This design was run with modified .lib files in place of the original ASAP7 PDK's. Gate delays, capacitances and power were changed (see the excerpt below), so these are not the results of the original ASAP7. The PDK's .lef, .gds and wire RC files are unchanged.

`src/rtl/btb_tag_ctrl_if.sv`:
```
// Client-side handshake bundle for the BTB tag controller: fetch lookups,
// their hit/miss responses, and branch-resolution updates.
interface btb_tag_ctrl_if #(
  parameter int PC_W = 32
);
  logic            lookup_valid;
  logic [PC_W-1:0] lookup_pc;
  logic            lookup_ready;
  logic            resp_valid;
  logic            resp_hit;
  logic            upd_valid;
  logic [PC_W-1:0] upd_pc;
  logic            upd_inval;
  logic            upd_ready;

  modport master (
    output lookup_valid, lookup_pc, upd_valid, upd_pc, upd_inval,
    input  lookup_ready, resp_valid, resp_hit, upd_ready
  );

  modport slave (
    input  lookup_valid, lookup_pc, upd_valid, upd_pc, upd_inval,
    output lookup_ready, resp_valid, resp_hit, upd_ready
  );
endinterface

```
`src/rtl/btb_tag_ctrl.sv`:
```
// Initiator for the single-port BTB tag SRAM: clears every entry after reset,
// then arbitrates fetch lookups and branch updates onto the one RW port.
module btb_tag_ctrl #(
  parameter int IDX_W = 8,
  parameter int TAG_W = 21,
  parameter int PC_W  = 32
) (
  input  logic             clk,
  input  logic             rst,
  btb_tag_ctrl_if.slave    bus,
  output logic             init_done,
  output logic             sram_csb,
  output logic             sram_web,
  output logic [IDX_W-1:0] sram_addr,
  output logic [TAG_W:0]   sram_din,
  input  logic [TAG_W:0]   sram_dout
);

  typedef enum logic {S_INIT, S_RUN} state_t;

  state_t           state;
  logic [IDX_W-1:0] clr_cnt;
  logic             resp_valid_q;
  logic [TAG_W-1:0] lk_tag_q;
  logic             lookup_accept;

  logic [IDX_W-1:0] upd_idx, lk_idx;
  logic [TAG_W-1:0] upd_tag, lk_tag;

  assign upd_idx = bus.upd_pc[IDX_W+1:2];
  assign upd_tag = bus.upd_pc[IDX_W+TAG_W+1:IDX_W+2];
  assign lk_idx  = bus.lookup_pc[IDX_W+1:2];
  assign lk_tag  = bus.lookup_pc[IDX_W+TAG_W+1:IDX_W+2];

  // Byte-offset and top PC bits carry no BTB information.
  logic unused_pc_bits;
  assign unused_pc_bits = ^{bus.upd_pc[1:0], bus.upd_pc[PC_W-1:IDX_W+TAG_W+2],
                            bus.lookup_pc[1:0], bus.lookup_pc[PC_W-1:IDX_W+TAG_W+2]};

  // One SRAM access per cycle; updates win over lookups.
  always_comb begin
    // NOTE: every output gets a default first so no path leaves it unassigned (no latch).
    sram_csb         = 1'b1;
    sram_web         = 1'b1;
    sram_addr        = '0;
    sram_din         = '0;
    bus.lookup_ready = 1'b0;
    bus.upd_ready    = 1'b0;
    lookup_accept    = 1'b0;
    if (!rst) begin
      if (state == S_INIT) begin
        sram_csb  = 1'b0;
        sram_web  = 1'b0;
        sram_addr = clr_cnt;
      end else begin
        bus.upd_ready    = 1'b1;
        bus.lookup_ready = !bus.upd_valid;
        if (bus.upd_valid) begin
          sram_csb  = 1'b0;
          sram_web  = 1'b0;
          sram_addr = upd_idx;
          sram_din  = bus.upd_inval ? '0 : {1'b1, upd_tag};
        end else if (bus.lookup_valid) begin
          sram_csb      = 1'b0;
          sram_addr     = lk_idx;
          lookup_accept = 1'b1;
        end
      end
    end
  end

  always_ff @(posedge clk) begin
    if (rst) begin
      state        <= S_INIT;
      clr_cnt      <= '0;
      resp_valid_q <= 1'b0;
    end else begin
      resp_valid_q <= lookup_accept;
      if (state == S_INIT) begin
        clr_cnt <= clr_cnt + IDX_W'(1);
        if (clr_cnt == '1) state <= S_RUN;
      end
    end
  end

  // NOTE: lk_tag_q is pure datapath qualified by resp_valid_q, so it needs no reset.
  always_ff @(posedge clk) begin
    if (lookup_accept) lk_tag_q <= lk_tag;
  end

  assign init_done      = !rst && (state == S_RUN);
  assign bus.resp_valid = resp_valid_q;
  assign bus.resp_hit   = resp_valid_q && sram_dout[TAG_W] &&
                          (sram_dout[TAG_W-1:0] == lk_tag_q);

endmodule

```
`src/flat_wrapper.sv`:
```
// flat-port wrapper written by rule: the top's interface ports become plain ports
module btb_tag_ctrl_flat 
#(
  parameter int IDX_W = 8,
  parameter int TAG_W = 21,
  parameter int PC_W  = 32
)
  (clk, rst, init_done, sram_csb, sram_web, sram_addr, sram_din, sram_dout, bus_lookup_valid, bus_lookup_pc, bus_upd_valid, bus_upd_pc, bus_upd_inval, bus_lookup_ready, bus_resp_valid, bus_resp_hit, bus_upd_ready);
  btb_tag_ctrl_if #(.PC_W(PC_W)) bus_i ();
  input  logic clk;
  input  logic rst;
  output logic init_done;
  output logic sram_csb;
  output logic sram_web;
  output logic [IDX_W-1:0] sram_addr;
  output logic [TAG_W:0] sram_din;
  input  logic [TAG_W:0] sram_dout;
  input wire logic [$bits(bus_i.lookup_valid)-1:0] bus_lookup_valid;
  input wire logic [$bits(bus_i.lookup_pc)-1:0] bus_lookup_pc;
  input wire logic [$bits(bus_i.upd_valid)-1:0] bus_upd_valid;
  input wire logic [$bits(bus_i.upd_pc)-1:0] bus_upd_pc;
  input wire logic [$bits(bus_i.upd_inval)-1:0] bus_upd_inval;
  output wire logic [$bits(bus_i.lookup_ready)-1:0] bus_lookup_ready;
  output wire logic [$bits(bus_i.resp_valid)-1:0] bus_resp_valid;
  output wire logic [$bits(bus_i.resp_hit)-1:0] bus_resp_hit;
  output wire logic [$bits(bus_i.upd_ready)-1:0] bus_upd_ready;
  assign bus_i.lookup_valid = bus_lookup_valid;
  assign bus_i.lookup_pc = bus_lookup_pc;
  assign bus_i.upd_valid = bus_upd_valid;
  assign bus_i.upd_pc = bus_upd_pc;
  assign bus_i.upd_inval = bus_upd_inval;
  assign bus_lookup_ready = bus_i.lookup_ready;
  assign bus_resp_valid = bus_i.resp_valid;
  assign bus_resp_hit = bus_i.resp_hit;
  assign bus_upd_ready = bus_i.upd_ready;
  btb_tag_ctrl #(.IDX_W(IDX_W), .TAG_W(TAG_W), .PC_W(PC_W)) u_core (.clk(clk), .rst(rst), .bus(bus_i), .init_done(init_done), .sram_csb(sram_csb), .sram_web(sram_web), .sram_addr(sram_addr), .sram_din(sram_din), .sram_dout(sram_dout));
endmodule
```
`config.mk`:
```
export PLATFORM = asap7
export DESIGN_NAME = btb_tag_ctrl_flat
export DESIGN_NICKNAME = d
export VERILOG_FILES = /design/src/rtl/btb_tag_ctrl_if.sv /design/src/rtl/btb_tag_ctrl.sv /design/src/flat_wrapper.sv
export SDC_FILE = /design/constraint.sdc
export NUM_CORES = 1
export LEC_CHECK = 0
export BUFFER_PORTS_ARGS = -buffer_cell BUFx2_ASAP7_75t_R
export CORE_ASPECT_RATIO = 1.1
export CORE_MARGIN = 0.5
export CORE_UTILIZATION = 45
export CORNER = WC
export CTS_CLUSTER_DIAMETER = 25
export DETAILED_ROUTE_END_ITERATION = 8
export PLACE_DENSITY = 0.81
export SETUP_SLACK_MARGIN = 15.0
export SLEW_MARGIN = 20
export SYNTH_ARGS = -nofsm -noshare
export SYNTH_HDL_FRONTEND = slang
export SYNTH_SLANG_ARGS = --single-unit
export WC_NLDM_LIB_FILES = /design/modified/asap7sc7p5t_AO_RVT_SS_nldm_211120.lib /design/modified/asap7sc7p5t_INVBUF_RVT_SS_nldm_220122.lib /design/modified/asap7sc7p5t_OA_RVT_SS_nldm_211120.lib /design/modified/asap7sc7p5t_SIMPLE_RVT_SS_nldm_211120.lib /design/modified/asap7sc7p5t_SEQ_RVT_SS_nldm_220123.lib
```
`constraint.sdc`:
```
# times in ps, capacitances in fF
create_clock -name clk -period 1340 [get_ports clk]
set_input_delay 268 -clock clk [delete_from_list [all_inputs] [get_ports clk]]
set_output_delay 268 -clock clk [all_outputs]
set_load 2 [all_outputs]
```
`asap7_excerpts/config.mk`:
```
# Some lines of asap7/config.mk
# The design's config.mk overrides what is set with ?=.
export DONT_USE_CELLS          = *x1p*_ASAP7* *xp*_ASAP7*
export DONT_USE_CELLS          += SDF* ICG*
export IO_PLACER_H             ?= M4
export IO_PLACER_V             ?= M5
export MIN_ROUTING_LAYER       ?= M2
export MIN_CLK_ROUTING_LAYER   ?= M4
export MAX_ROUTING_LAYER       ?= M7
```
`asap7_excerpts/tech.lef`:
```
# Some lines of asap7/lef/asap7_tech_1x_201209.lef
LAYER M1
  TYPE ROUTING ;
  DIRECTION VERTICAL ;
  PITCH 0.036 ;
  WIDTH 0.018 ;
END M1
LAYER M2
  TYPE ROUTING ;
  DIRECTION HORIZONTAL ;
  WIDTH 0.018 ;
  PITCH 0.045 0.036 ;
END M2
LAYER M3
  TYPE ROUTING ;
  DIRECTION VERTICAL ;
  PITCH 0.036 ;
  WIDTH 0.018 ;
END M3
LAYER M4
  TYPE ROUTING ;
  DIRECTION HORIZONTAL ;
  PITCH 0.048 ;
  WIDTH 0.024 ;
END M4
LAYER M5
  TYPE ROUTING ;
  DIRECTION VERTICAL ;
  PITCH 0.048 ;
  WIDTH 0.024 ;
END M5
LAYER M6
  TYPE ROUTING ;
  DIRECTION HORIZONTAL ;
  PITCH 0.064 ;
  WIDTH 0.032 ;
END M6
LAYER M7
  TYPE ROUTING ;
  DIRECTION VERTICAL ;
  PITCH 0.064 ;
  WIDTH 0.032 ;
  TYPE ROUTING ;
  DIRECTION VERTICAL ;
END M7
# Some lines of asap7/lef/asap7sc7p5t_28_R_1x_220121a.lef
SITE asap7sc7p5t
  CLASS CORE ;
  SIZE 0.054 BY 0.270 ;
END asap7sc7p5t
```
`asap7_excerpts/setRC.tcl`:
```
# Some lines of asap7/setRC.tcl
# kohm/um and fF/um, for estimates until the routed wires are extracted.
set_layer_rc -layer M2 -resistance 4.62311E-02 -capacitance 1.84542E-01
set_layer_rc -layer M3 -resistance 3.63251E-02 -capacitance 1.53955E-01
set_layer_rc -layer M4 -resistance 2.03083E-02 -capacitance 1.89434E-01
set_layer_rc -layer M5 -resistance 1.93005E-02 -capacitance 1.71593E-01
set_layer_rc -layer M6 -resistance 1.18619E-02 -capacitance 1.76146E-01
set_layer_rc -layer M7 -resistance 1.25311E-02 -capacitance 1.47030E-01
set_wire_rc -signal -resistance 3.23151E-02 -capacitance 1.73323E-01
set_wire_rc -clock -resistance 5.13971E-02 -capacitance 1.44549E-01
```
`asap7_excerpts/modified/cells.lib`:
```
/* modified .lib: these are not the original PDK's values */
/* An excerpt, not the whole library; the values are the modified ones that the flow read. It holds,
   for a selection of cell families, the type with the most total area after synthesis of run 1. It
   also covers part of the worst setup path after synthesis of run 1. Delay tables are given for
   some arcs of that path, cut to the rows and columns near its slews and loads. Where several
   tables fit an arc's edges, the slowest sets its delay; tables that set no delay on this path are
   left out. Further tables are examples, with their first few index points only. Units and nominal
   conditions, the same in each file, are given once. Everything else is left out. */
/* /design/modified/asap7sc7p5t_AO_RVT_SS_nldm_211120.lib (modified) */
library (asap7sc7p5t_AO_RVT_SS_nldm_211120) {
  delay_model : table_lookup;
  capacitive_load_unit (1,ff);
  leakage_power_unit : "1pW";
  time_unit : "1ps";
  voltage_unit : "1V";
  nom_voltage : 0.63;
  lu_table_template (delay_template_7x7_x1) {
    variable_1 : input_net_transition;
    variable_2 : total_output_net_capacitance;
  }
  cell (AO21x2_ASAP7_75t_R) {
    area : 0.10206;
    leakage_power () {
      value : 2239.41;
    }
    pin (Y) {
      direction : output;
      function : "(A1 * A2) + (B)";
      max_capacitance : 92.16;
    }
    pin (A1) {
      direction : input;
      capacitance : 0.432561;
    }
    pin (A2) {
      direction : input;
      capacitance : 0.444936;
    }
    pin (B) {
      direction : input;
      capacitance : 0.445442;
    }
  }
  cell (AO222x2_ASAP7_75t_R) {
    area : 0.17496;
    pin (Y) {
      direction : output;
      function : "(A1 * A2) + (B1 * B2) + (C1 * C2)";
      max_capacitance : 92.16;
      timing () {
        related_pin : "A2";
        timing_sense : positive_unate;
        timing_type : combinational;
        when : "(A1 * B1 * !B2 * C1 * !C2)";
        cell_fall (delay_template_7x7_x1) {
          index_1 ("5, 10, 20");
          index_2 ("1.44, 2.88");
          values ( \
            "80.5082, 88.96", \
            "82.2013, 90.6756", \
            "85.0621, 93.518" \
          );
        }
      }
    }
    pin (A1) {
      direction : input;
      capacitance : 0.424933;
    }
    pin (A2) {
      direction : input;
      capacitance : 0.399875;
    }
    pin (B1) {
      direction : input;
      capacitance : 0.422353;
    }
    pin (B2) {
      direction : input;
      capacitance : 0.386603;
    }
    pin (C1) {
      direction : input;
      capacitance : 0.459855;
    }
    pin (C2) {
      direction : input;
      capacitance : 0.423426;
    }
  }
}
/* /design/modified/asap7sc7p5t_INVBUF_RVT_SS_nldm_220122.lib (modified) */
library (asap7sc7p5t_INVBUF_RVT_SS_nldm_211120) {
  lu_table_template (delay_template_7x7_x1) {
    variable_1 : input_net_transition;
    variable_2 : total_output_net_capacitance;
  }
  cell (BUFx2_ASAP7_75t_R) {
    area : 0.0729;
    leakage_power () {
      value : 3206.03;
    }
    pin (Y) {
      direction : output;
      function : "A";
      max_capacitance : 92.16;
      timing () {
        related_pin : "A";
        timing_sense : positive_unate;
        timing_type : combinational;
        cell_fall (delay_template_7x7_x1) {
          index_1 ("20, 40");
          index_2 ("1.44, 2.88");
          values ( \
            "34.2767, 39.1113", \
            "41.5888, 46.4313" \
          );
        }
      }
    }
    pin (A) {
      direction : input;
      capacitance : 0.49637;
    }
  }
  cell (BUFx3_ASAP7_75t_R) {
    area : 0.08748;
    pin (Y) {
      direction : output;
      function : "A";
      max_capacitance : 92.16;
      timing () {
        related_pin : "A";
        timing_sense : positive_unate;
        timing_type : combinational;
        cell_rise (delay_template_7x7_x1) {
          index_1 ("5, 10");
          index_2 ("2.88, 5.76");
          values ( \
            "26.4028, 33.3616", \
            "28.2294, 35.2017" \
          );
        }
      }
    }
    pin (A) {
      direction : input;
      capacitance : 0.575953;
    }
  }
  cell (INVx1_ASAP7_75t_R) {
    area : 0.04374;
    leakage_power () {
      value : 1067.81;
    }
    pin (Y) {
      direction : output;
      function : "!A";
      max_capacitance : 46.08;
      timing () {
        related_pin : "A";
        timing_sense : negative_unate;
        timing_type : combinational;
        cell_rise (delay_template_7x7_x1) {
          index_1 ("5, 10, 20");
          index_2 ("0.72, 1.44");
          values ( \
            "10.3335, 15.2082", \
            "12.1737, 17.0821", \
            "15.8184, 20.83" \
          );
        }
      }
    }
    pin (A) {
      direction : input;
      capacitance : 0.486163;
    }
  }
}
/* /design/modified/asap7sc7p5t_OA_RVT_SS_nldm_211120.lib (modified) */
library (asap7sc7p5t_OA_RVT_SS_nldm_211120) {
  lu_table_template (delay_template_7x7_x1) {
    variable_1 : input_net_transition;
    variable_2 : total_output_net_capacitance;
  }
  cell (OA211x2_ASAP7_75t_R) {
    area : 0.11664;
    leakage_power () {
      value : 2356.96;
    }
    pin (Y) {
      direction : output;
      function : "(A1 * B * C) + (A2 * B * C)";
      max_capacitance : 92.16;
      timing () {
        related_pin : "A1";
        timing_sense : positive_unate;
        timing_type : combinational;
        cell_rise (delay_template_7x7_x1) {
          index_1 ("5, 10, 20");
          index_2 ("1.44, 2.88");
          values ( \
            "37.0772, 43.4712", \
            "38.437, 44.8153", \
            "41.339, 47.736" \
          );
        }
      }
    }
    pin (A1) {
      direction : input;
      capacitance : 0.411791;
    }
    pin (A2) {
      direction : input;
      capacitance : 0.438077;
    }
    pin (B) {
      direction : input;
      capacitance : 0.332097;
    }
    pin (C) {
      direction : input;
      capacitance : 0.341392;
    }
  }
}
/* /design/modified/asap7sc7p5t_SIMPLE_RVT_SS_nldm_211120.lib (modified) */
library (asap7sc7p5t_SIMPLE_RVT_SS_nldm_211120) {
  lu_table_template (delay_template_7x7_x1) {
    variable_1 : input_net_transition;
    variable_2 : total_output_net_capacitance;
  }
  power_lut_template (power_template_7x7_x1) {
    variable_1 : input_transition_time;
    variable_2 : total_output_net_capacitance;
  }
  cell (AND2x2_ASAP7_75t_R) {
    area : 0.08748;
    leakage_power () {
      value : 2235.88;
    }
    pin (Y) {
      direction : output;
      function : "(A * B)";
      max_capacitance : 92.16;
      timing () {
        related_pin : "B";
        timing_sense : positive_unate;
        timing_type : combinational;
        cell_fall (delay_template_7x7_x1) {
          index_1 ("80, 160");
          index_2 ("1.44, 2.88, 5.76");
          values ( \
            "58.2973, 63.9405, 73.1354", \
            "75.4102, 81.4827, 91.2097" \
          );
        }
      }
      internal_power () {
        related_pin : "B";
        rise_power (power_template_7x7_x1) {
          index_1 ("5, 10, 20");
          index_2 ("1.44, 2.88, 5.76");
          values ( \
            "0.106913, 0.111571, 0.115709", \
            "0.105605, 0.109955, 0.114206", \
            "0.102871, 0.1069, 0.110913" \
          );
        }
      }
    }
    pin (A) {
      direction : input;
      capacitance : 0.326672;
    }
    pin (B) {
      direction : input;
      capacitance : 0.357983;
    }
  }
  cell (NAND2x1_ASAP7_75t_R) {
    area : 0.08748;
    leakage_power () {
      value : 1019.9;
    }
    pin (Y) {
      direction : output;
      function : "(!A) + (!B)";
      max_capacitance : 46.08;
      timing () {
        related_pin : "A";
        timing_sense : negative_unate;
        timing_type : combinational;
        cell_rise (delay_template_7x7_x1) {
          index_1 ("5, 10");
          index_2 ("0.72, 1.44, 2.88");
          values ( \
            "24.6068, 32.4093, 47.6855", \
            "27.3097, 35.1791, 50.5188" \
          );
        }
      }
    }
    pin (A) {
      direction : input;
      capacitance : 0.73067;
    }
    pin (B) {
      direction : input;
      capacitance : 0.730311;
    }
  }
  cell (NOR2x1_ASAP7_75t_R) {
    area : 0.08748;
    leakage_power () {
      value : 1677.14;
    }
    pin (Y) {
      direction : output;
      function : "(!A * !B)";
      max_capacitance : 46.08;
      timing () {
        related_pin : "B";
        timing_sense : negative_unate;
        timing_type : combinational;
        cell_fall (delay_template_7x7_x1) {
          index_1 ("20, 40, 80");
          index_2 ("2.88, 5.76");
          values ( \
            "36.4435, 55.9046", \
            "46.823, 66.3033", \
            "63.9972, 87.4927" \
          );
        }
      }
    }
    pin (A) {
      direction : input;
      capacitance : 0.742762;
    }
    pin (B) {
      direction : input;
      capacitance : 0.754967;
    }
  }
  cell (OR4x1_ASAP7_75t_R) {
    area : 0.10206;
    leakage_power () {
      value : 1941.95;
    }
    pin (Y) {
      direction : output;
      function : "(A) + (B) + (C) + (D)";
      max_capacitance : 46.08;
      timing () {
        related_pin : "A";
        timing_sense : positive_unate;
        timing_type : combinational;
        cell_rise (delay_template_7x7_x1) {
          index_1 ("5, 10, 20");
          index_2 ("0.72, 1.44, 2.88");
          values ( \
            "20.8799, 26.1654, 36.2912", \
            "22.9096, 28.1961, 38.3772", \
            "26.7393, 32.0368, 42.1001" \
          );
        }
      }
    }
    pin (A) {
      direction : input;
      capacitance : 0.45427;
    }
    pin (B) {
      direction : input;
      capacitance : 0.418102;
    }
    pin (C) {
      direction : input;
      capacitance : 0.414799;
    }
    pin (D) {
      direction : input;
      capacitance : 0.430456;
    }
  }
  cell (XOR2x2_ASAP7_75t_R) {
    area : 0.16038;
    leakage_power () {
      value : 2764.89;
    }
    pin (Y) {
      direction : output;
      function : "(A * !B) + (!A * B)";
      max_capacitance : 92.16;
      timing () {
        related_pin : "A";
        timing_sense : positive_unate;
        timing_type : combinational;
        when : "!B";
        cell_rise (delay_template_7x7_x1) {
          index_1 ("5, 10, 20");
          index_2 ("1.44, 2.88");
          values ( \
            "37.5801, 44.5261", \
            "39.2371, 46.1683", \
            "42.0916, 49.0226" \
          );
        }
      }
      internal_power () {
        related_pin : "B";
        when : "!A";
        rise_power (power_template_7x7_x1) {
          index_1 ("5, 10, 20");
          index_2 ("1.44, 2.88");
          values ( \
            "0.111141, 0.114541", \
            "0.110459, 0.113721", \
            "0.109537, 0.112669" \
          );
        }
      }
    }
    pin (A) {
      direction : input;
      capacitance : 0.567661;
    }
    pin (B) {
      direction : input;
      capacitance : 0.603775;
    }
  }
}
/* /design/modified/asap7sc7p5t_SEQ_RVT_SS_nldm_220123.lib (modified) */
library (asap7sc7p5t_SEQ_RVT_SS_nldm_220123) {
  lu_table_template (delay_template_7x7) {
    variable_1 : input_net_transition;
    variable_2 : total_output_net_capacitance;
  }
  power_lut_template (passive_power_template_7x1) {
    variable_1 : input_transition_time;
  }
  cell (DFFHQNx1_ASAP7_75t_R) {
    area : 0.2916;
    leakage_power () {
      value : 2896.38;
    }
    pin (QN) {
      direction : output;
      function : "IQN";
      max_capacitance : 46.08;
      timing () {
        related_pin : "CLK";
        timing_sense : non_unate;
        timing_type : rising_edge;
        cell_rise (delay_template_7x7) {
          index_1 ("5, 10, 20");
          index_2 ("0.72, 1.44, 2.88");
          values ( \
            "94.3841, 104.853, 121.994", \
            "96.8597, 107.321, 124.471", \
            "101.902, 112.356, 129.499" \
          );
        }
      }
    }
    pin (CLK) {
      direction : input;
      capacitance : 0.393041;
      internal_power () {
        when : "(!D * !QN)";
        fall_power (passive_power_template_7x1) {
          index_1 ("5, 10");
          values ( \
            "0.473867, 0.471659" \
          );
        }
      }
    }
    pin (D) {
      direction : input;
      capacitance : 0.461759;
    }
    ff (IQN,IQNN) {
      clocked_on : "CLK";
      next_state : "!D";
    }
  }
}
```
Results with the modified .lib:
The excerpt's cells in the synthesized netlist of run 1
instances and area
  library cell                   number  area of all instances (um^2)
  DFFHQNx1                       31      9.040
  XOR2x2                         14      2.245
  AND2x2                         25      2.187
  NOR2x1                         23      2.012
  AO21x2                         18      1.837
  BUFx2                          20      1.458
  NAND2x1                        14      1.225
  AO222x2                        4       0.700
  INVx1                          11      0.481
  OA211x2                        4       0.467
  BUFx3                          4       0.350
  OR4x1                          3       0.306
  types not in the excerpt (15)  48      5.001
  all cells                      219     27.308

Slew, load and delay along the worst setup path after synthesis of run 1
OpenSTA, ideal clock, no wires.

start of the path
  kind = input to output
  input arrival = 268.0 ps

arcs
  library cell  timing arc  edges         input transition (ps)  load (fF)  arc delay (ps)
  BUFx3         A -> Y      rise -> rise  0.0                    4.77       29.1
  NOR2x1        B -> Y      rise -> fall  30.0                   3.22       43.9
  AND2x2        B -> Y      fall -> fall  81.7                   1.20       57.7
  AO222x2       A2 -> Y     fall -> fall  19.0                   0.50       79.2
  BUFx2         A -> Y      fall -> fall  24.7                   2.00       37.9

at the end point
  arrival = 515.9 ps
  required time = 1,072.0 ps
  path slack = 556.1 ps

Results with the modified .lib:
==> impl_metrics.py, run 1 <==
metrics = {
    "die": {
        "start_util_pct": 45.91,
        "die_h_um": 9.170,
        "die_area_um2": 77.28,
        "pin_count": 128,
        "core-area_um2": 59.49,
        "die_w_um": 8.427,
        "num_rows": 30,
    },
    "detailed_routing": {
        "dr_wl_m4_um": 62,
        "drc": 0,
        "vias": 2271,
        "drt_iter0_drc": 35,
        "wire_per_inst_um": 1.337,
        "top_layer": "M5",
        "ant_nets": 0,
        "m3_length_um": 224,
        "routed_wl_um": 512,
        "via_per_inst": 5.930,
        "drt-m2-wl_um": 164,
        "dr.pass1.iters": 4,
    },
    "worst_setup_path": {
        "end_kind": "primary output",
        "worstSetupStartpoint": "rst",
        "critPathKind": "in -> out",
        "cp-start-kind": "input pin",
        "r2r-start": "u_core.state$_SDFF_PP0_",
        "r2r-end": "u_core.lk_tag_q[7]$_DFFE_PP_",
        "cp.required_ps": 1072,
        "crit_fanout": 46,
        "r2r_slack_ps": 819,
        "rr_worst_depth": 6,
        "arrival_ps": 618,
    },
    "grt": {
        "grt_max_degree": 47,
        "grt_pass1_vias": 2295,
        "grt_util_all_layers_pct": 8.388,
        "grt_pass1_wl_um": 848,
        "grt_overflow_total": 0,
    },
    "synthesis": {
        "synth_top_flop_cell": "DFFHQNx1",
        "netlist-cell-type-count": 27,
        "ys_seq_elements": 31,
        "avgSynthCellArea_um2": 0.1247,
        "yosysMostFrequentCell": "DFFHQNx1",
        "yosys.area.top_type": "DFFHQNx1",
        "seq_area_frac_synth_pct": 33.10,
        "synthCells": 219,
        "synth_area_leaders": "DFFHQNx1, XOR2x2, AND2x2",
        "synth_common_cells": "DFFHQNx1, AND2x2, NOR2x1",
        "syn_nets": 310,
        "synth-async-reset-ratio_pct": 0,
        "yosys_warnings": 1,
        "synth_top_area_share_pct": 33.10,
        "synth_area_um2": 27.31,
    },
    "power": {
        "seqPwrFrac_pct": 59.0,
        "comb_power_share_pct": 21.8,
        "p_sw_share_pct": 22.27,
        "ir_drop_v": 0.0003770,
        "clockPowerShare_pct": 19.1,
        "p_int_uw": 34.19,
        "p_switching_uw": 9.969,
        "cellPowerDensity_mw_per_mm2": 1228,
        "p_leak_uw": 0.6082,
    },
    "timing": {
        "fin_crit_sh_pct": 66.09,
        "max_slew.worst_pin.slew_ps": 188.7,
        "rsz0062_at_grt": "false",
        "skew_ps": 6.342,
        "slew_violations": 0,
        "fmax_mhz": 1129,
        "slew_headroom_pct": 41.02,
        "tns_ps": 0,
        "setup_violations": 0,
        "hold_violations": 0,
        "min_period_ps": 885.6,
    },
    "clock_network": {
        "cts_made_buffers": 5,
        "cts_setup_buffers": 0,
        "ctsRootBufferMaster": "BUFx2",
        "clock_sinks": 31,
        "post_cts_resized": 0,
        "cts_buffer_depth": 2,
        "cts_max_level": 2,
        "cts.clk_slew.worst_paths_ps": 40,
        "clock_latency_ps": 74,
        "cts_tree": "done",
        "hold_buffers": 0,
    },
    "finish": {
        "nNetsFinal": 415,
        "drive_gt1_share_pct": 62.54,
        "final_area_um2": 36.45,
        "area_delta_synth_final_pct": 33.48,
        "antenna_cells": 0,
    },
    "placed_design": {
        "place_hpwl_um": 432.7,
        "port-buffer-count": 121,
        "post_dp_cell_area_um2": 36.04,
        "gp_congestion": 0.5410,
    },
    "hold_path": {
        "holdPathStages": 2,
        "whs_endpoint": "u_core.clr_cnt[4]$_SDFFE_PP0N_",
        "hp-start": "u_core.clr_cnt[4]$_SDFFE_PP0N_",
        "hp-class": "reg -> reg",
    },
    "run": {
        "cap_violations": 0,
    },
    "run_status": {
        "status": "finished clean",
    },
}
-- power by group through the flow --
stage	registers, uW	clock network, uW	logic [uW]
finish	26.4	8.57	9.77
global placement	27.3	0	9.66
global route	26.5	9.51	10.3
CTS	26.4	8.87	9.80
detailed placement	27.3	0	9.77
floorplan	27.1	0	6.38
-- flip-flops by register name (all words and copies together), names as in the netlist --
register / count
u_core.lk_tag_q: 21
u_core.clr_cnt: 8
u_core.state: 1
u_core.bus.resp_valid: 1
-- metal layers --
layer	vias up	GRT usage, %
M2	1057	16.62
M1	936	-
M6	0	0
M3	174	14.88
M7	-	0
M4	104	3.278
M5	0	6.874
-- cell families (layout without fill, tap and decap cells) --
logic type	count (synthesis)	after routing	synth area share [%]
flip-flops	31	31	33.10
AO/OA/AOI/OAI	44	44	18.37
AND/OR/NAND/NOR	93	93	30.86
buffers and inverters	37	141	9.450
XOR/XNOR	14	14	8.222
-- layout by cell type (no fill, tap or decap), drive strengths merged --
cell type and instances:
AND5 2, AO21 27, OAI22 2, AND3 12, OA211 4, OA21 2
OR5 2, DFFHQN 31, AO222 4, OA22 2, NOR2 24, AOI21 1
XOR2 14, OR4 3, OR3 3, AND2 25, OAI21 1, OR2 3
BUF 129, NAND2 14, AOI221 1, AND4 5, INV 12
-- final cells by class --
class | instances | area, um2
multi-input combinational | 151 | 15.69
timing repair buffer | 124 | 9.083
fill | 341 | 23.04
sequential | 31 | 9.040
tap | 60 | 1.750
clock inverter | 1 | 0.04374
clock buffer | 5 | 0.3645
inverter | 11 | 0.4811
-- worst max-delay path, cell delays in order --
cell and delay (ps):
BUFx2 40, OR3x1 64, NOR2x2 23, BUFx3 89, AO222x2 92, BUFx2 37
-- worst max-delay path by stage --
stage	to	slack [ps]	cells past startpoint
finish	sram_addr[2]	454	6
global route	sram_addr[2]	434	6
CTS	sram_addr[2]	448	6
detailed placement	sram_addr[2]	449	6
global placement	sram_addr[2]	450	6
floorplan	sram_addr[0]	556	5
-- per-stage QoR --
stage	util, %	power [uW]	setup slack [ps]	cells	hold WS, ps
2_1_floorplan	-	33.47	556.1	219	136.0
3_3_place_gp	60.29	36.92	449.6	375	130.0
3_5_place_dp	60.59	37.05	449.3	377	136.3
4_1_cts	61.27	45.09	447.9	383	135.9
5_1_grt	61.27	46.33	434.1	383	140.1
6_report	61.27	44.77	454.4	383	133.4
Note: power is estimated with default switching activity, not from simulation.
==> run 2, diff against run 1 <==
--- a/config.mk
+++ b/config.mk
@@ -8,11 +8,11 @@
 export BUFFER_PORTS_ARGS = -buffer_cell BUFx2_ASAP7_75t_R
 export CORE_ASPECT_RATIO = 1.1
 export CORE_MARGIN = 0.5
-export CORE_UTILIZATION = 45
+export CORE_UTILIZATION = 41
 export CORNER = WC
 export CTS_CLUSTER_DIAMETER = 25
 export DETAILED_ROUTE_END_ITERATION = 8
-export PLACE_DENSITY = 0.81
+export PLACE_DENSITY = 0.78
 export SETUP_SLACK_MARGIN = 15.0
 export SLEW_MARGIN = 20
 export SYNTH_ARGS = -nofsm -noshare
==> constraint.sdc (replaced) <==
# times in ps, capacitances in fF
create_clock -name clk -period 800 [get_ports clk]
set_input_delay 160 -clock clk [delete_from_list [all_inputs] [get_ports clk]]
set_output_delay 160 -clock clk [all_outputs]
set_load 2 [all_outputs]
Results with the modified .lib:
==> run 2 against run 1 <==
Flip-flop and latch count did not move. Total power is 67% higher. Clock power rose by 70%. Count of clock-buffer cells in the layout stayed put. Wire length is 2.5% higher. Design area about the same. First-iteration DRC count rose by 17%. Final cell count increased by 0.26%. Setup slack got worse by 280 ps. Hold slack worse by 33 ps. Critical path depth fell by 2. Via count down 3.2%.
==> impl_metrics.py, run 2 (synthesized netlist as in run 1, its figures left out) <==
metrics = {
    "detailed_routing": {
        "vias": 2198,
        "ant_nets": 0,
        "dr.pass1.iters": 3,
        "drt_iter0_drc": 41,
        "wire_per_inst_um": 1.367,
        "via_per_inst": 5.724,
        "routed_wl_um": 525,
        "drc": 0,
    },
    "timing": {
        "holdWs_ps": 100.3,
        "tns_ps": 0,
        "fmax_mhz": 1597,
        "skew_ps": 5.100,
        "fin_crit_sh_pct": 78.25,
        "max_slew.worst_pin.slew_ps": 166.4,
        "hold_violations": 0,
        "layout_setup_ws_ps": 174.0,
        "rsz0062_at_grt": "false",
        "min_period_ps": 626.0,
        "slew_headroom_pct": 47.99,
        "slew_violations": 0,
        "setup_violations": 0,
    },
    "finish": {
        "layout_commonest_cell": "BUFx2",
        "antenna_cells": 0,
        "largest_reg_flops": 21,
        "area_delta_synth_final_pct": 33.37,
        "layout_common_cells": "BUFx2, DFFHQNx1, AND2x2",
        "n_fill_cell": 371,
        "nNetsFinal": 414,
        "drive_gt1_share_pct": 62.42,
        "regArea_um2": 9.040,
        "largest_registers": "u_core.lk_tag_q: 21 flops, u_core.clr_cnt: 8 flops",
        "final_area_um2": 36.42,
        "multiInputGateArea_um2": 15.69,
        "top_register": "u_core.lk_tag_q",
    },
    "worst_setup_path": {
        "crit_fanout": 22,
        "arrival_ps": 466,
        "cp_top_family": "simple AND/OR/NAND/NOR gates",
        "cp-start-kind": "register",
        "cp.buffers_inverters": 1,
        "critPathKind": "reg -> out",
        "cp_slowest_stage_delay_ps": 121,
        "critPathSlowestCell": "DFFHQNx1",
        "path_cells": "NOR2x1 -> AND3x1 -> AND2x2 -> BUFx2",
        "cp.required_ps": 640,
        "end_kind": "primary output",
    },
    "power": {
        "p_sw_share_pct": 22.52,
        "ir_drop_v": 0.0004696,
        "cellPowerDensity_mw_per_mm2": 2051,
        "p_leak_uw": 0.6043,
        "p_int_uw": 57.26,
        "seqPwrFrac_pct": 59.1,
        "comb_power_share_pct": 21.4,
        "clockPowerShare_pct": 19.5,
        "p_switching_uw": 16.82,
    },
    "run": {
        "cap_violations": 0,
    },
    "die": {
        "start_util_pct": 42.25,
        "core-area_um2": 64.63,
        "die_h_um": 9.559,
        "die_w_um": 8.781,
        "num_rows": 31,
        "pin_count": 128,
        "die_area_um2": 83.94,
    },
    "placed_design": {
        "port-buffer-count": 121,
        "pre_cts_slack_ps": 174.0,
        "place_hpwl_um": 432.3,
        "gp_congestion": 0.5439,
        "post_dp_cell_area_um2": 36.01,
    },
    "clock_network": {
        "cts_tree": "done",
        "cts.clk_slew.worst_paths_ps": 39,
        "cts_buffer_depth": 2,
        "cts_max_level": 2,
        "clock_latency_ps": 74,
        "ctsRootBufferMaster": "BUFx2",
        "cts_made_buffers": 5,
        "post_cts_resized": 0,
        "hold_buffers": 0,
        "clock_sinks": 31,
        "cts_setup_buffers": 0,
    },
    "grt": {
        "grt_overflow_total": 0,
        "grt_max_degree": 44,
        "grt_util_all_layers_pct": 7.869,
        "grt_pass1_vias": 2256,
        "grt_pass1_wl_um": 845,
    },
    "run_status": {
        "status": "finished clean",
    },
    "hold_path": {
        "hp-class": "in -> reg",
    },
}
run 2: changes by cell type in the layout (fill, tap and decap cells not counted), sizes merged:
cell | previous run | this run
BUF | 129 | 128
run 2: through the flow:
step	power, uW	cells	utilization, %
floorplan	55.78	219	-
global placement	61.44	378	55.72
detailed placement	61.61	378	55.72
CTS	75.39	384	56.35
global route	77.40	384	56.35
finish	74.69	384	56.35
run 2: area by class of cell:
class | count | share of cell area, %
Sequential cell | 31 | 24.82
Clock inverter | 1 | 0.1201
Timing Repair Buffer | 123 | 24.70
Inverter | 11 | 1.321
Tap cell | 62 | 4.964
Clock buffer | 5 | 1.001
Multi-Input combinational cell | 151 | 43.07
run 2: metal layers:
layer | wire length [um] | track usage [%] | up-vias
M1 | - | - | 934
M2 | 172 | 13.85 | 1009
M3 | 234 | 15.36 | 161
M4 | 55 | 3.504 | 94
M5 | 63 | 6.132 | 0
M6 | 0 | 0 | 0
M7 | 0 | 0 | -
run 2: worst paths after layout:
check | startpoint | to | slack (ps) | depth (start not counted)
worst max-delay path | u_core.state$_SDFF_PP0_ | sram_din[2] | 174 | 4
worst min register to register | u_core.clr_cnt[4]$_SDFFE_PP0N_ | u_core.clr_cnt[4]$_SDFFE_PP0N_ | 129 | 2
worst max register to register | u_core.state$_SDFF_PP0_ | u_core.lk_tag_q[0]$_DFFE_PP_ | 305 | 6
worst min-delay path | rst | u_core.state$_SDFF_PP0_ | 100 | 2
run 2: power by group through the flow:
stage / Sequential, uW / Combinational (uW) / Clock, uW
after floorplan: 45.3 / 10.5 / 0
after global placement: 45.6 / 15.9 / 0
after detailed placement: 45.6 / 16.0 / 0
after CTS: 44.2 / 16.1 / 15.2
after global routing: 44.3 / 16.9 / 16.2
final: 44.2 / 16.0 / 14.6
==> run 3, diff against run 2 <==
==> constraint.sdc (replaced) <==
# times in ps, capacitances in fF
create_clock -name clk -period 550 [get_ports clk]
set_input_delay 110 -clock clk [delete_from_list [all_inputs] [get_ports clk]]
set_output_delay 110 -clock clk [all_outputs]
set_load 2 [all_outputs]
Results with the modified .lib:
==> run 3 against run 2 <==
The run now ends with negative setup slack unresolved. Clock power increased to 2.7 times the previous value. Utilization is 8.5 points higher. Sequential share of layout area down 3.3 points. Design area is 15% higher. Critical path type unchanged. Critical endpoint is now bus_resp_hit. Largest cell class unchanged. Largest power group unchanged.
==> impl_metrics.py, run 3 (synthesized netlist as in run 1, its figures left out) <==
metrics = {
    "clock_network": {
        "cts.clk_slew.worst_paths_ps": 49,
        "ctsRootBufferMaster": "BUFx2",
        "clock_sinks": 31,
        "clock_latency_ps": 76,
        "cts_buffer_depth": 2,
        "cts_tree": "done",
        "cts_made_buffers": 5,
        "cts_max_level": 2,
    },
    "timing": {
        "min_period_ps": 574.4,
        "fin_crit_sh_pct": 104.4,
        "rsz0062_at_grt": "true",
        "skew_ps": 6.114,
        "holdWs_ps": 48.68,
        "fmax_mhz": 1741,
        "layout_setup_ws_ps": -24.41,
        "slew_headroom_pct": 64.93,
        "setup_violations": 4,
        "slew_violations": 0,
        "hold_violations": 0,
        "tns_ps": -30.76,
        "max_slew.worst_pin.slew_ps": 112.2,
    },
    "hold_path": {
        "hp-class": "in -> reg",
    },
    "run_status": {
        "violations": "negative setup slack",
        "status": "finished, violations left",
    },
    "placed_design": {
        "place_hpwl_um": 437.6,
        "post_dp_cell_area_um2": 36.25,
        "gp_congestion": 0.5401,
        "port-buffer-count": 121,
        "placedCellCount": 380,
    },
    "finish": {
        "drive_gt1_share_pct": 65.20,
        "fin_util_pct": 64.88,
        "antenna_cells": 0,
        "nNetsFinal": 432,
        "largest_reg_flops": 21,
        "top_register": "u_core.lk_tag_q",
        "final_area_um2": 41.93,
        "stdcell_count": 404,
        "layout_common_cells": "BUFx2, DFFHQNx1, BUFx6f",
        "area_delta_synth_final_pct": 53.55,
        "largest_registers": "u_core.lk_tag_q: 21 flops, u_core.clr_cnt: 8 flops",
        "layout_commonest_cell": "BUFx2",
    },
    "grt": {
        "grt_util_all_layers_pct": 8.157,
        "grt_pass1_vias": 2403,
        "grt_overflow_total": 0,
        "grt_max_degree": 44,
        "grt_pass1_wl_um": 894,
    },
    "power": {
        "ir_drop_v": 0.001115,
        "p_leak_uw": 0.9584,
        "cellPowerDensity_mw_per_mm2": 3069,
    },
    "worst_setup_path": {
        "crit_fanout": 2,
        "arrival_ps": 464,
        "critPathKind": "reg -> out",
        "cp.required_ps": 440,
        "end_kind": "primary output",
        "cp-start-kind": "register",
    },
    "detailed_routing": {
        "dr.pass1.iters": 4,
        "ant_nets": 0,
        "vias": 2381,
        "routed_wl_um": 619,
        "wire_per_inst_um": 1.532,
        "drt_iter0_drc": 26,
        "via_per_inst": 5.894,
        "drc": 0,
    },
    "die": {
        "pin_count": 128,
        "start_util_pct": 42.25,
        "die_h_um": 9.559,
        "die_area_um2": 83.94,
        "core-area_um2": 64.63,
        "num_rows": 31,
        "die_w_um": 8.781,
    },
    "run": {
        "cap_violations": 0,
    },
}
run 3: cell types whose count changed in the layout (fill, tap and decap cells not counted):
cell and delta:
AND2x2 -22, AND2x4 +22, AND3x1 -1, AND3x4 +1
BUFx10 +3, BUFx2 -25, BUFx3 +15, BUFx4f +1
BUFx6f +27, INVx1 -1
run 3: worst max-delay path, cell delays in order, from the launching register on:
cell      delay (ps)
DFFHQNx1         127
XOR2x2            70
AND4x1            48
AND5x1            61
AND4x1            49
BUFx3             31
run 3: per-stage QoR:
| step | worst slack, ps | power (uW) |
|---|---|---|
| after global placement | 39.31 | 89.20 |
| final | -24.41 | 128.7 |
| after global routing | -38.31 | 132.7 |
| after floorplan | 55.06 | 80.94 |
| after detailed placement | 42.95 | 89.50 |
| after CTS | -26.41 | 128.9 |
run 3: where the power goes:
group / switching (uW) / total (uW) / internal, uW
clock: 16.8 / 39.1 / 22.3
sequential: 3.20 / 64.0 / 60.7
combinational: 7.79 / 25.6 / 17.0
total: 27.7 / 129 / 100
run 3: repair_timing:
item                       CTS  global route
setup endpoints to repair   31            30
pin swaps                    9            18
setup buffers               10             3
resized for setup            6            86
gates cloned                 0             3
hold buffers                 0             0
run 3: routing by layer:
metal / up-vias / track usage (%) / wire length [um]
M1: 972 / - / -
M2: 1173 / 15.31 / 202
M3: 145 / 16.20 / 309
M4: 91 / 3.603 / 51
M5: 0 / 4.927 / 55
M6: 0 / 0 / 0
M7: - / 0 / 0
run 3: final timing paths:
check                                   end                            from  cells past startpoint  slack [ps]
max                            bus_resp_hit    u_core.lk_tag_q[8]$_DFFE_PP_                      5         -24
min                 u_core.state$_SDFF_PP0_                             rst                      2          49
max reg2reg   u_core.lk_tag_q[11]$_DFFE_PP_         u_core.state$_SDFF_PP0_                      8          71
min reg2reg  u_core.clr_cnt[4]$_SDFFE_PP0N_  u_core.clr_cnt[4]$_SDFFE_PP0N_                      2         130
run 3: layout make-up:
class,instances,area [um2]
fill,335,22.70
sequential,31,9.040
tap,62,1.808
inverter,11,0.4811
multi-input combinational,151,17.09
clock buffer,8,0.9769
timing repair buffer,141,12.54
